===== config.mk =====
export PLATFORM = asap7
export DESIGN_NAME = driver_sched
export DESIGN_NICKNAME = d
export VERILOG_FILES = /design/src/rtl/driver_pkg.sv /design/src/rtl/driver_chan.sv /design/src/rtl/driver_sched.sv
export SDC_FILE = /design/constraint.sdc
export NUM_CORES = 1
export LEC_CHECK = 0
export BUFFER_PORTS_ARGS = -buffer_cell BUFx2_ASAP7_75t_R
export CAP_MARGIN = 40
export CORE_ASPECT_RATIO = 0.5
export CORE_MARGIN = 2.5
export CORE_UTILIZATION = 65
export CORNER = TC
export DETAILED_ROUTE_END_ITERATION = 8
export GPL_TIMING_DRIVEN = 0
export PLACE_DENSITY_LB_ADDON = 0.25
export REMOVE_ABC_BUFFERS = 1
export SYNTH_ARGS = -nofsm -noshare
export SYNTH_HDL_FRONTEND = slang
export SYNTH_HIERARCHICAL = 1
export SYNTH_MINIMUM_KEEP_SIZE = 0
export SYNTH_SLANG_ARGS = --single-unit

===== constraint.sdc =====
# times in ps, capacitances in fF
create_clock -name CLK -period 510 [get_ports CLK]
set_input_delay 51 -clock CLK [delete_from_list [all_inputs] [get_ports CLK]]
set_output_delay 51 -clock CLK [all_outputs]
set_load 1 [all_outputs]

===== src/rtl/driver_pkg.sv =====
// Shared constants and helpers for the multi-channel drive scheduler.
package driver_pkg;

  localparam int unsigned HOLD_W = 8;

  // Schedule horizon must be a power of two and at least 2.
  function automatic bit depth_ok(input int unsigned depth);
    return (depth >= 2) && ((depth & (depth - 1)) == 0);
  endfunction

  // LSB of channel ch's delay field in the packed DRIV_FRONT bus.
  function automatic int unsigned delay_lsb(input int unsigned ch, input int unsigned dw);
    return ch * dw;
  endfunction

endpackage


===== src/rtl/driver_chan.sv =====
// One scheduler channel: timing wheel, hold counter and status flags.
// Optional CANCEL input when DRIVER_CANCEL_EN is defined.
module driver_chan
  import driver_pkg::*;
#(
  parameter int unsigned DEPTH    = 32,
  parameter int unsigned HOLD_CYC = 4,
  parameter int unsigned DW       = 5
) (
  input  logic          clk,
  input  logic          rst,
  input  logic          driv,
  input  logic          shift,
  input  logic [DW-1:0] front,
`ifdef DRIVER_CANCEL_EN
  input  logic          cancel,
`endif
  output logic          driv_valid,
  output logic          driv_fire,
  output logic          sched_busy,
  output logic          collide
);

  logic [DEPTH-1:0]  slots_q, slots_d;
  logic [HOLD_W-1:0] hold_q, hold_d;
  logic              fire_q, fire_d;
  logic              coll_q, coll_d;
  logic              busy_q;
  logic [DW-1:0]     dly;
  logic              clr;

`ifdef DRIVER_CANCEL_EN
  assign clr = cancel;
`else
  assign clr = 1'b0;
`endif

  // Slot i holds a fire due i+1 edges from now; slot 0 fires on the coming edge.
  always_comb begin
    dly     = shift ? front : '0;
    slots_d = clr ? '0 : (slots_q >> 1);
    fire_d  = (driv && (dly == '0)) || (slots_q[0] && !clr);
    coll_d  = 1'b0;
    if (driv && (dly != '0)) begin
      coll_d                  = slots_d[dly - DW'(1)];
      slots_d[dly - DW'(1)]   = 1'b1;
    end
    if (fire_d) begin
      hold_d = HOLD_W'(HOLD_CYC);
    end else if (clr || (hold_q == '0)) begin
      hold_d = '0;
    end else begin
      hold_d = hold_q - HOLD_W'(1);
    end
  end

  always_ff @(posedge clk) begin
    if (rst) begin
      slots_q <= '0;
      hold_q  <= '0;
      fire_q  <= 1'b0;
      coll_q  <= 1'b0;
      busy_q  <= 1'b0;
    end else begin
      slots_q <= slots_d;
      hold_q  <= hold_d;
      fire_q  <= fire_d;
      coll_q  <= coll_d;
      busy_q  <= |slots_d;
    end
  end

  assign driv_valid = (hold_q != '0);
  assign driv_fire  = fire_q;
  assign sched_busy = busy_q;
  assign collide    = coll_q;

endmodule


===== src/rtl/driver_sched.sv =====
// Multi-channel trigger scheduler top: slices buses onto per-channel instances.
// Optional feature macro: DRIVER_CANCEL_EN (adds CANCEL input).
module driver_sched
  import driver_pkg::*;
#(
  parameter int unsigned  N_CH     = 2,
  parameter int unsigned  DEPTH    = 32,
  parameter int unsigned  HOLD_CYC = 4,
  localparam int unsigned DW       = $clog2(DEPTH)
) (
  input  logic                 CLK,
  input  logic                 RST,
  input  logic [N_CH-1:0]      DRIV,
  input  logic [N_CH-1:0]      SHIFT,
  input  logic [N_CH*DW-1:0]   DRIV_FRONT,
  output logic [N_CH-1:0]      DRIV_VALID,
  output logic [N_CH-1:0]      DRIV_FIRE,
  output logic [N_CH-1:0]      SCHED_BUSY,
  output logic [N_CH-1:0]      COLLIDE
`ifdef DRIVER_CANCEL_EN
  ,
  input  logic [N_CH-1:0]      CANCEL
`endif
);

  if (!depth_ok(DEPTH)) begin : g_bad_depth
    $fatal(1, "driver_sched: DEPTH must be a power of two >= 2");
  end

  if ((HOLD_CYC < 1) || (HOLD_CYC > 255)) begin : g_bad_hold
    $fatal(1, "driver_sched: HOLD_CYC must be in 1..255");
  end

  for (genvar k = 0; k < N_CH; k++) begin : g_chan
    driver_chan #(
      .DEPTH   (DEPTH),
      .HOLD_CYC(HOLD_CYC),
      .DW      (DW)
    ) u_chan (
      .clk       (CLK),
      .rst       (RST),
      .driv      (DRIV[k]),
      .shift     (SHIFT[k]),
      .front     (DRIV_FRONT[delay_lsb(k, DW) +: DW]),
`ifdef DRIVER_CANCEL_EN
      .cancel    (CANCEL[k]),
`endif
      .driv_valid(DRIV_VALID[k]),
      .driv_fire (DRIV_FIRE[k]),
      .sched_busy(SCHED_BUSY[k]),
      .collide   (COLLIDE[k])
    );
  end

endmodule

Yosys cells after proc, flatten, opt, wreduce, memory -nomap -nowiden
Index checks and enable logic that the tools add are counted.

word-level totals
  memories = 0
  word-level logic and storage cells = 62
  register bits after elaboration = 86
  ROM bits = 0
  latch bits = 0
  RAM bits = 0

operators by class
  eq/ne operators = 0
  magnitude comparators = 4
  bitwise logic cells = 4
  div/mod/pow operators = 0
  mux-type cells = 16
  $mul = 0
  reduce and logical (&&, ||, !) cells = 22
  $add $sub $neg = 4
  shift operators = 0

operators with widths
  cell                   count
  $mux W32               2
  $or A31 B32 Y32        2
  $reduce_or A32 Y1      2
  $logic_not A8 Y1       2
  $reduce_bool A8 Y1     2
  $sub A8 B1 Y8 const B  2
  $lt A5 B6 Y1 const B   2
  $mux W3                4
  $bmux W1 S5            2
  $demux W1 S5           2
  $ge A5 B1 Y1 const B   2
  $logic_not A5 Y1       2
  $mux W5                2
  $reduce_bool A5 Y1     2
  $sub A5 B1 Y5 const B  2
  $logic_and A1 B1 Y1    6
  $reduce_or A3 Y1       2
  $mux W1                4
  $reduce_or A2 Y1       2
  $logic_or A1 B1 Y1     2
  $not A1 Y1             2

Longest topological paths before layout
Gate-level depths: netlist of the first run.

  word-level depth = 9
  gate-level depth with buffers = 8
  mapped depth without buffers = 6

Cells and area by module
Netlist of the first run, hierarchy kept.

by module, submodules not included
  module                           cells an instance  instances  area each (µm²)  sequential area each (µm²)
  driver_chan at g_chan[1].u_chan  271                1          33.636           12.247
  driver_chan at g_chan[0].u_chan  252                1          32.718           12.247

Worst setup path after synthesis of the first run
OpenSTA, ideal clock, no wires.

  kind = in2reg
  start = input DRIV_FRONT[3]
  end = register g_chan[0].u_chan.busy_q
  setup slack = 218.4 ps
  cell stages on the path = 7
  library setup time = 21.6 ps
  arrival = 270.0 ps
  cells stage by stage = BUFx2 -> OR5x1 -> OA211x2 -> OR2x2 -> OA211x2 -> AND5x1 -> AOI21x1

between the ends
  longest elaborated chain between the ends = 9
  elaborated cells on any way between the ends = 12

ends and longest elaborated chain
  what                                                                RTL line            source
  start: declaration                                                  driver_sched.sv:15  input logic [N_CH*DW-1:0] DRIV_FRONT,
  $mux W5 *                                                           driver_chan.sv:40   dly = shift ? front : '0;
  $sub A5 B1 Y5                                                       driver_chan.sv:46   slots_d[dly - DW'(1)] = 1'b1;
  $lt A5 B6 Y1 (implied by the code) or $ge A5 B1 Y1 (tied branches)  driver_chan.sv:46
  $logic_and A1 B1 Y1 (implied by the code)                           driver_chan.sv:46
  $mux W1 (implied by the code)                                       driver_chan.sv:46
  $demux W1 S5                                                        driver_chan.sv:46
  $or A31 B32 Y32 (no source line)                                    --
  $mux W32 *                                                          driver_chan.sv:44   if (driv && (dly != '0)) begin
  $reduce_or A32 Y1 *                                                 driver_chan.sv:69   busy_q <= |slots_d;
  end signal: assignment                                              driver_chan.sv:69
  end: declaration                                                    driver_chan.sv:28   logic busy_q;

Mark *: on every way between the ends. The rest lies on a longest branch, timed or not.
A chain may end at the register's enable or synchronous reset.

Worst setup path after layout of the first run
  start = register g_chan[0].u_chan.hold_q[0]
  end = output DRIV_VALID[0]

between the ends
  longest elaborated chain between the ends = 1

ends and longest elaborated chain
  what                      RTL line            source
  start: declaration        driver_chan.sv:25   logic [HOLD_W-1:0] hold_q, hold_d;
  start signal: assignment  driver_chan.sv:66   hold_q <= hold_d;
  $reduce_bool A8 Y1        driver_chan.sv:73   assign driv_valid = (hold_q != '0);
  end: declaration          driver_sched.sv:16  output logic [N_CH-1:0] DRIV_VALID,

Every way passes these cells.

==> results.sh, run 1 <==
export IMPL_antenna_diode_count=0
export IMPL_irDropWorstVdd_mv=2.36
export IMPL_synth_area_leaders="DFFHQNx1, OA21x2, NOR2x1"
export IMPL_multiInputGateArea_um2=37.9
export IMPL_wl_m2_um=496
export IMPL_design_core_area_um2=95.9
export IMPL_cts_resized=0
export IMPL_finalNonFillerCells=580
export IMPL_port_buffers=23
export IMPL_hold_path_class="in -> reg"
export IMPL_dr_pass1_iters=4
export IMPL_postRouteAntennaNets=0
export IMPL_clk_latency_ps=66
export IMPL_synth_seq_cells=84
export IMPL_crit_path_end_kind="primary output"
export IMPL_hold_viol=0
export IMPL_dr_wl_m3_um=581
export IMPL_gp_congestion=0.564
export IMPL_nNetsFinal=541
export IMPL_netlist_instances=523
export IMPL_seq_area_um2=24.5
export IMPL_status="complete, no violations"
export IMPL_stdcell_area_um2=69.8
export IMPL_grt_total_usage_pct=6.31
export IMPL_synth_top_area_share_pct=36.9
export IMPL_grt_pass1_vias=4245
export IMPL_yosys_warnings=34
export IMPL_min_period_ps=335
export IMPL_crit_fanout=5
export IMPL_utilization_pct=72.8
export IMPL_rsz0062_at_grt="no"
export IMPL_cap_violations=0
export IMPL_worstPathArrival_ps=284
export IMPL_cts_setup_buffers=0
export IMPL_cts_tree="done"
export IMPL_cp_start_kind="register"
export IMPL_yosysUniqueCellTypes=36
export IMPL_finalSetupViolations=0
export IMPL_n_fill_cell=478
export IMPL_path_class="reg -> out"
export IMPL_row_count=25
export IMPL_worst_pin_slew_ps=133
export IMPL_vias=4728
export IMPL_root_buffer="BUFx4"
export IMPL_skew_ps=4.13
export IMPL_grt_pass1_wl_um=1990
export IMPL_wl_per_cell_um=2.14
export IMPL_start_util_pct=69.2
export IMPL_yosysTopAreaCell="DFFHQNx1"
export IMPL_leakage_nw=63.2
export IMPL_die_area_um2=234
export IMPL_cts_sinks=84
export IMPL_cts_htree_levels=3
export IMPL_detailedRoute_firstIterationViolations=131
export IMPL_numCtsBuffers=9
export IMPL_wl_m4_um=150
export IMPL_finalMaxSlewViolations=0
export IMPL_vias_per_cell=8.15
export IMPL_place_inst=564
export IMPL_placed_area_um2=67.2
export IMPL_synth_area_per_cell_um2=0.127
export IMPL_hpwl_um=872
export IMPL_tns_ps=0
export IMPL_synthArstFlopShare_pct=0
export IMPL_die_x_um=19.3
export IMPL_gr_total_overflow=0
export IMPL_wl_um=1240
export IMPL_p_per_area_mw_per_mm2=7230
export IMPL_min_period_over_period_pct=65.8
export IMPL_synth_flop_cell="DFFHQNx1"
export IMPL_clockBufferDepth=2
export IMPL_synth_area_um2=66.4
export IMPL_drc=0
export IMPL_path_clk_slew_ps=30
export IMPL_layout_drive_gt1_share_pct=32.5
export IMPL_io_pins=24
export IMPL_worstPathRequired_ps=459
export IMPL_grt_max_degree=36
export IMPL_p_total_mw=0.504
export IMPL_holdBufCountCts=0
export IMPL_areaGrowthSynthToFinish_pct=5.14
export IMPL_die_h_um=12.1
export IMPL_yosysSeqAreaShare_pct=36.9
export IMPL_fmax_mhz=2980
export IMPL_slew_headroom_pct=58.5
-- metal layers --
metal	global-route usage (%)	part of all wire (%)	vias up
M3	11.8	47	337
M6	0	0	0
M5	1.24	1.2	0
M4	2.44	12	23
M1	-	-	1865
M2	15.1	40	2503
M7	0	0	-
-- logic make-up after synthesis --
| kind of cell | synth area share (%) |
|---|---|
| compound gates | 22.1 |
| flops | 36.9 |
| buf+inv | 6.02 |
| xor+xnor | 1.21 |
| simple gates | 33.8 |
-- registers in the layout, summed over array words and instances, names as in the netlist --
signal and count:
g_chan.u_chan/collide 2, g_chan.u_chan/sched_busy 2, g_chan.u_chan/driv_fire 2, g_chan.u_chan/hold_q 16
g_chan.u_chan/slots_q 62
-- critical path: stages (launching register included) --
cell      delay, ps
DFFHQNx1         64
AND2x2           32
AND4x1           44
AND3x1           37
NAND2x1          17
BUFx2            24
-- cells in the mapped netlist, types with 4 or more instances --
| master | count |
|---|---|
| AO21x1 | 21 |
| AND5x1 | 8 |
| OAI21x1 | 7 |
| AO22x1 | 4 |
| OR3x1 | 23 |
| OR2x2 | 5 |
| DFFHQNx1 | 84 |
| BUFx2 | 23 |
| BUFx3 | 6 |
| OA21x2 | 75 |
| AO33x2 | 6 |
| AND2x2 | 31 |
| OR5x1 | 5 |
| AOI21x1 | 6 |
| OA211x2 | 5 |
| INVx1 | 27 |
| OR4x1 | 17 |
| AND3x1 | 30 |
| NAND2x1 | 20 |
| NOR2x1 | 72 |
| AND4x1 | 21 |
-- cell usage in the layout, fill, tap and decap left out, drive strengths merged, types with 17 or more instances in the layout --
master / count
OR3: 23
AND2: 31
OA21: 75
AO21: 21
AND4: 21
AND3: 31
NAND2: 20
INV: 31
DFFHQN: 84
OR4: 17
BUF: 34
NOR2: 72
-- layout make-up --
class | instances | share of cell area [%]
Sequential cell | 84 | 35.1
Clock inverter | 6 | 1.76
Multi-Input combinational cell | 378 | 54.3
Clock buffer | 10 | 1.94
Tap cell | 50 | 2.09
Inverter | 28 | 1.78
Timing Repair Buffer | 24 | 3.05
-- power by group --
group	internal, mW	switching (mW)
combinational	0.0660	0.0678
sequential	0.222	0.0127
clock	0.0587	0.0772
-- metrics by stage --
step           setup WS [ps]  hold WS [ps]
3_5_place_dp             155          56.7
4_1_cts                  173          17.5
5_1_grt                  160          17.1
3_3_place_gp             152          55.9
6_report                 175          19.1
2_1_floorplan            242          45.7
-- worst paths after layout --
path | start | endpoint | slack [ps] | cells after the start
min reg2reg | g_chan[0].u_chan/slots_q[7] | g_chan[0].u_chan/slots_q[6] | 56 | 1
min | DRIV[1] | g_chan[1].u_chan/collide | 19 | 4
max reg2reg | g_chan[1].u_chan/slots_q[10] | g_chan[1].u_chan/sched_busy | 247 | 6
max | g_chan[0].u_chan/hold_q[0] | DRIV_VALID[0] | 175 | 5
No activity file was read; power rests on OpenSTA's default activity.
==> run 2: changes to the inputs <==
Settings changed: ABC_AREA set to 1, CORE_UTILIZATION 65 to 62.
Clock period 510 ps to 325 ps, I/O delays scaled along.
==> run 2 against run 1 <==
Net effect: cell count is 20% higher; final area is 12% higher; core utilization is 2.5 points lower; synthesized area is 9.4% higher; clock-buffer cell count is 5 higher; clock power is 68% higher.
==> results.sh, run 2 <==
export IMPL_synth_common_cells="INVx1, NOR2x1, DFFHQNx1"
export IMPL_min_period_over_period_pct=97.4
export IMPL_cts_tree="done"
export IMPL_nNetsFinal=655
export IMPL_wl_um=1180
export IMPL_finalMaxSlewViolations=0
export IMPL_critPathSlowestCell="AND2x2"
export IMPL_layout_common_cells="NOR2x1, INVx1, DFFHQNx1"
export IMPL_fmax_mhz=3160
export IMPL_regMostFlops="g_chan.u_chan/slots_q"
export IMPL_clk_latency_ps=65
export IMPL_grt_max_degree=32
export IMPL_crit_family="simple AND/OR/NAND/NOR gates"
export IMPL_r2r_slack_ps=64
export IMPL_n_fill_cell=582
export IMPL_grt_pass1_vias=4375
export IMPL_start_util_pct=65.4
export IMPL_holdBufCountCts=0
export IMPL_reg_top3="g_chan.u_chan/slots_q (62), g_chan.u_chan/hold_q (16)"
export IMPL_worst_pin_slew_ps=142
export IMPL_leakage_nw=69.0
export IMPL_finalNonFillerCells=698
export IMPL_drc=0
export IMPL_path_cells="BUFx2 -> AND2x2 -> NAND2x1 -> NAND2x1 -> INVx2 -> OA211x2 -> OAI22x1 -> AOI21x1 -> AOI21x1"
export IMPL_gp_congestion=0.539
export IMPL_clockBufferDepth=2
export IMPL_die_area_um2=257
export IMPL_hold_path_endpoint="g_chan[1].u_chan/collide"
export IMPL_slew_headroom_pct=55.7
export IMPL_path_clk_slew_ps=25
export IMPL_hold_path_class="in -> reg"
export IMPL_status="complete, no violations"
export IMPL_worstPathArrival_ps=367
export IMPL_areaGrowthSynthToFinish_pct=7.49
export IMPL_port_buffers=23
export IMPL_path_buf_inv=2
export IMPL_crit_path_end_kind="register"
export IMPL_worstHoldStart="DRIV[1]"
export IMPL_dr_pass1_iters=4
export IMPL_die_x_um=20.3
export IMPL_cp_start_kind="input port"
export IMPL_io_pins=24
export IMPL_netlist_instances=616
export IMPL_synth_seq_cells=84
export IMPL_p_per_area_mw_per_mm2=11300
export IMPL_r2r_cells=9
export IMPL_wl_per_cell_um=1.70
export IMPL_tns_ps=0
export IMPL_r2r_start="g_chan[1].u_chan/hold_q[1]"
export IMPL_cts_htree_levels=3
export IMPL_gr_total_overflow=0
export IMPL_min_period_ps=316
export IMPL_vias=4688
export IMPL_synthArstFlopShare_pct=0
export IMPL_detailedRoute_firstIterationViolations=74
export IMPL_yosysSeqAreaShare_pct=33.7
export IMPL_grt_total_usage_pct=5.72
export IMPL_hold_depth=3
export IMPL_path_class="in -> reg"
export IMPL_grt_pass1_wl_um=1990
export IMPL_place_inst=675
export IMPL_placed_area_um2=74.6
export IMPL_design_core_area_um2=111
export IMPL_worstPathRequired_ps=375
export IMPL_synth_area_um2=72.6
export IMPL_die_h_um=12.7
export IMPL_largest_reg_flops=62
export IMPL_place_ws_ps=-59.3
export IMPL_synth_area_leaders="DFFHQNx1, AOI21x1, NOR2x1"
export IMPL_cap_violations=0
export IMPL_finalSetupViolations=0
export IMPL_row_count=27
export IMPL_stdcell_area_um2=78.1
export IMPL_startpoint="SHIFT[0]"
export IMPL_postRouteAntennaNets=0
export IMPL_yosysUniqueCellTypes=31
export IMPL_mostFrequentLayoutCell="NOR2x1"
export IMPL_antenna_diode_count=0
export IMPL_crit_fanout=31
export IMPL_root_buffer="BUFx4"
export IMPL_vias_per_cell=6.72
export IMPL_setup_ws_ps=8.58
export IMPL_rsz0062_at_grt="no"
export IMPL_critPathMaxStageDelay_ps=79
export IMPL_irDropWorstVdd_mv=5.13
export IMPL_reg2reg_to="g_chan[1].u_chan/hold_q[1]"
export IMPL_hold_viol=0
export IMPL_p_total_mw=0.881
export IMPL_yosysTopAreaCell="DFFHQNx1"
export IMPL_yosys_warnings=34
export IMPL_synth_area_per_cell_um2=0.118
export IMPL_layout_drive_gt1_share_pct=20.8
export IMPL_synth_top_area_share_pct=33.7
export IMPL_skew_ps=4.10
export IMPL_numCtsBuffers=9
export IMPL_hpwl_um=882
export IMPL_synth_flop_cell="DFFHQNx1"
export IMPL_cts_sinks=84
[run 2: changes by cell type in the layout (fill, tap and decap cells not counted), sizes merged, moves of 19 or more]
cell,delta
AOI21,+70
INV,+70
NAND2,+61
NOR2,+35
OA21,-52
OR3,-19
[run 2: metal layers]
layer,vias up,routed length [um],track usage (%),share of wire (%)
M1,1989,-,-,-
M2,2495,506,14.0,43
M3,187,554,10.7,47
M4,17,106,2.02,9.0
M5,0,16,0.917,1.4
M6,0,0,0,0
M7,-,0,0,0
[run 2: worst reg2reg max path, delay by kind of cell, from the launching register on]
family | cells | stage delay (ps)
flops | 1 | 60
simple gates | 6 | 147
compound gates | 1 | 15
buf+inv | 2 | 29
[run 2: area by class of cell]
type / instances / area [um2] / share of cell area [%]
Tap cell: 54 / 1.57 / 2.02
Clock buffer: 15 / 2.11 / 2.71
Timing Repair Buffer: 32 / 2.95 / 3.77
Multi-Input combinational cell: 412 / 42.4 / 54.4
Clock inverter: 1 / 0.0729 / 0.0934
Sequential cell: 84 / 24.5 / 31.4
Inverter: 100 / 4.43 / 5.68
[run 2: repair_timing]
| item | 4_1_cts | 5_1_grt |
|---|---|---|
| pin swaps | 2 | 0 |
| gates resized for setup | 8 | 4 |
| setup buffers | 6 | 1 |
| setup endpoints to repair | 2 | 2 |
[run 2: cells by family (layout without fill, tap and decap cells)]
logic type / Yosys count / after routing / share of synthesized area, %
AOI/OAI and AO/OA: 159 / 159 / 24.0
xor gates and xnor gates: 3 / 3 / 0.663
buffers and inverters: 120 / 148 / 8.65
DFF: 84 / 84 / 33.7
and+or+nand+nor: 250 / 250 / 32.9
[run 2: worst max-delay path by stage]
stage	cells past startpoint	slack (ps)	endpoint
floorplan	8	19	g_chan[0].u_chan/collide
global placement	9	-56	g_chan[0].u_chan/collide
detailed placement	9	-59	g_chan[0].u_chan/collide
CTS	7	0.6	DRIV_VALID[0]
global route	7	0.01	DRIV_VALID[1]
finish	9	9	g_chan[0].u_chan/collide
[run 2: through the flow]
stage	hold slack (ps)	util (%)
2_1_floorplan	27.2	-
3_3_place_gp	64.6	66.7
3_5_place_dp	65.9	67.2
4_1_cts	2.40	70.0
5_1_grt	2.12	70.3
6_report	4.56	70.3
[run 2: report_power, final]
group / internal, mW / switching, mW
registers: 0.351 / 0.0181
logic: 0.129 / 0.153
clock network: 0.126 / 0.103
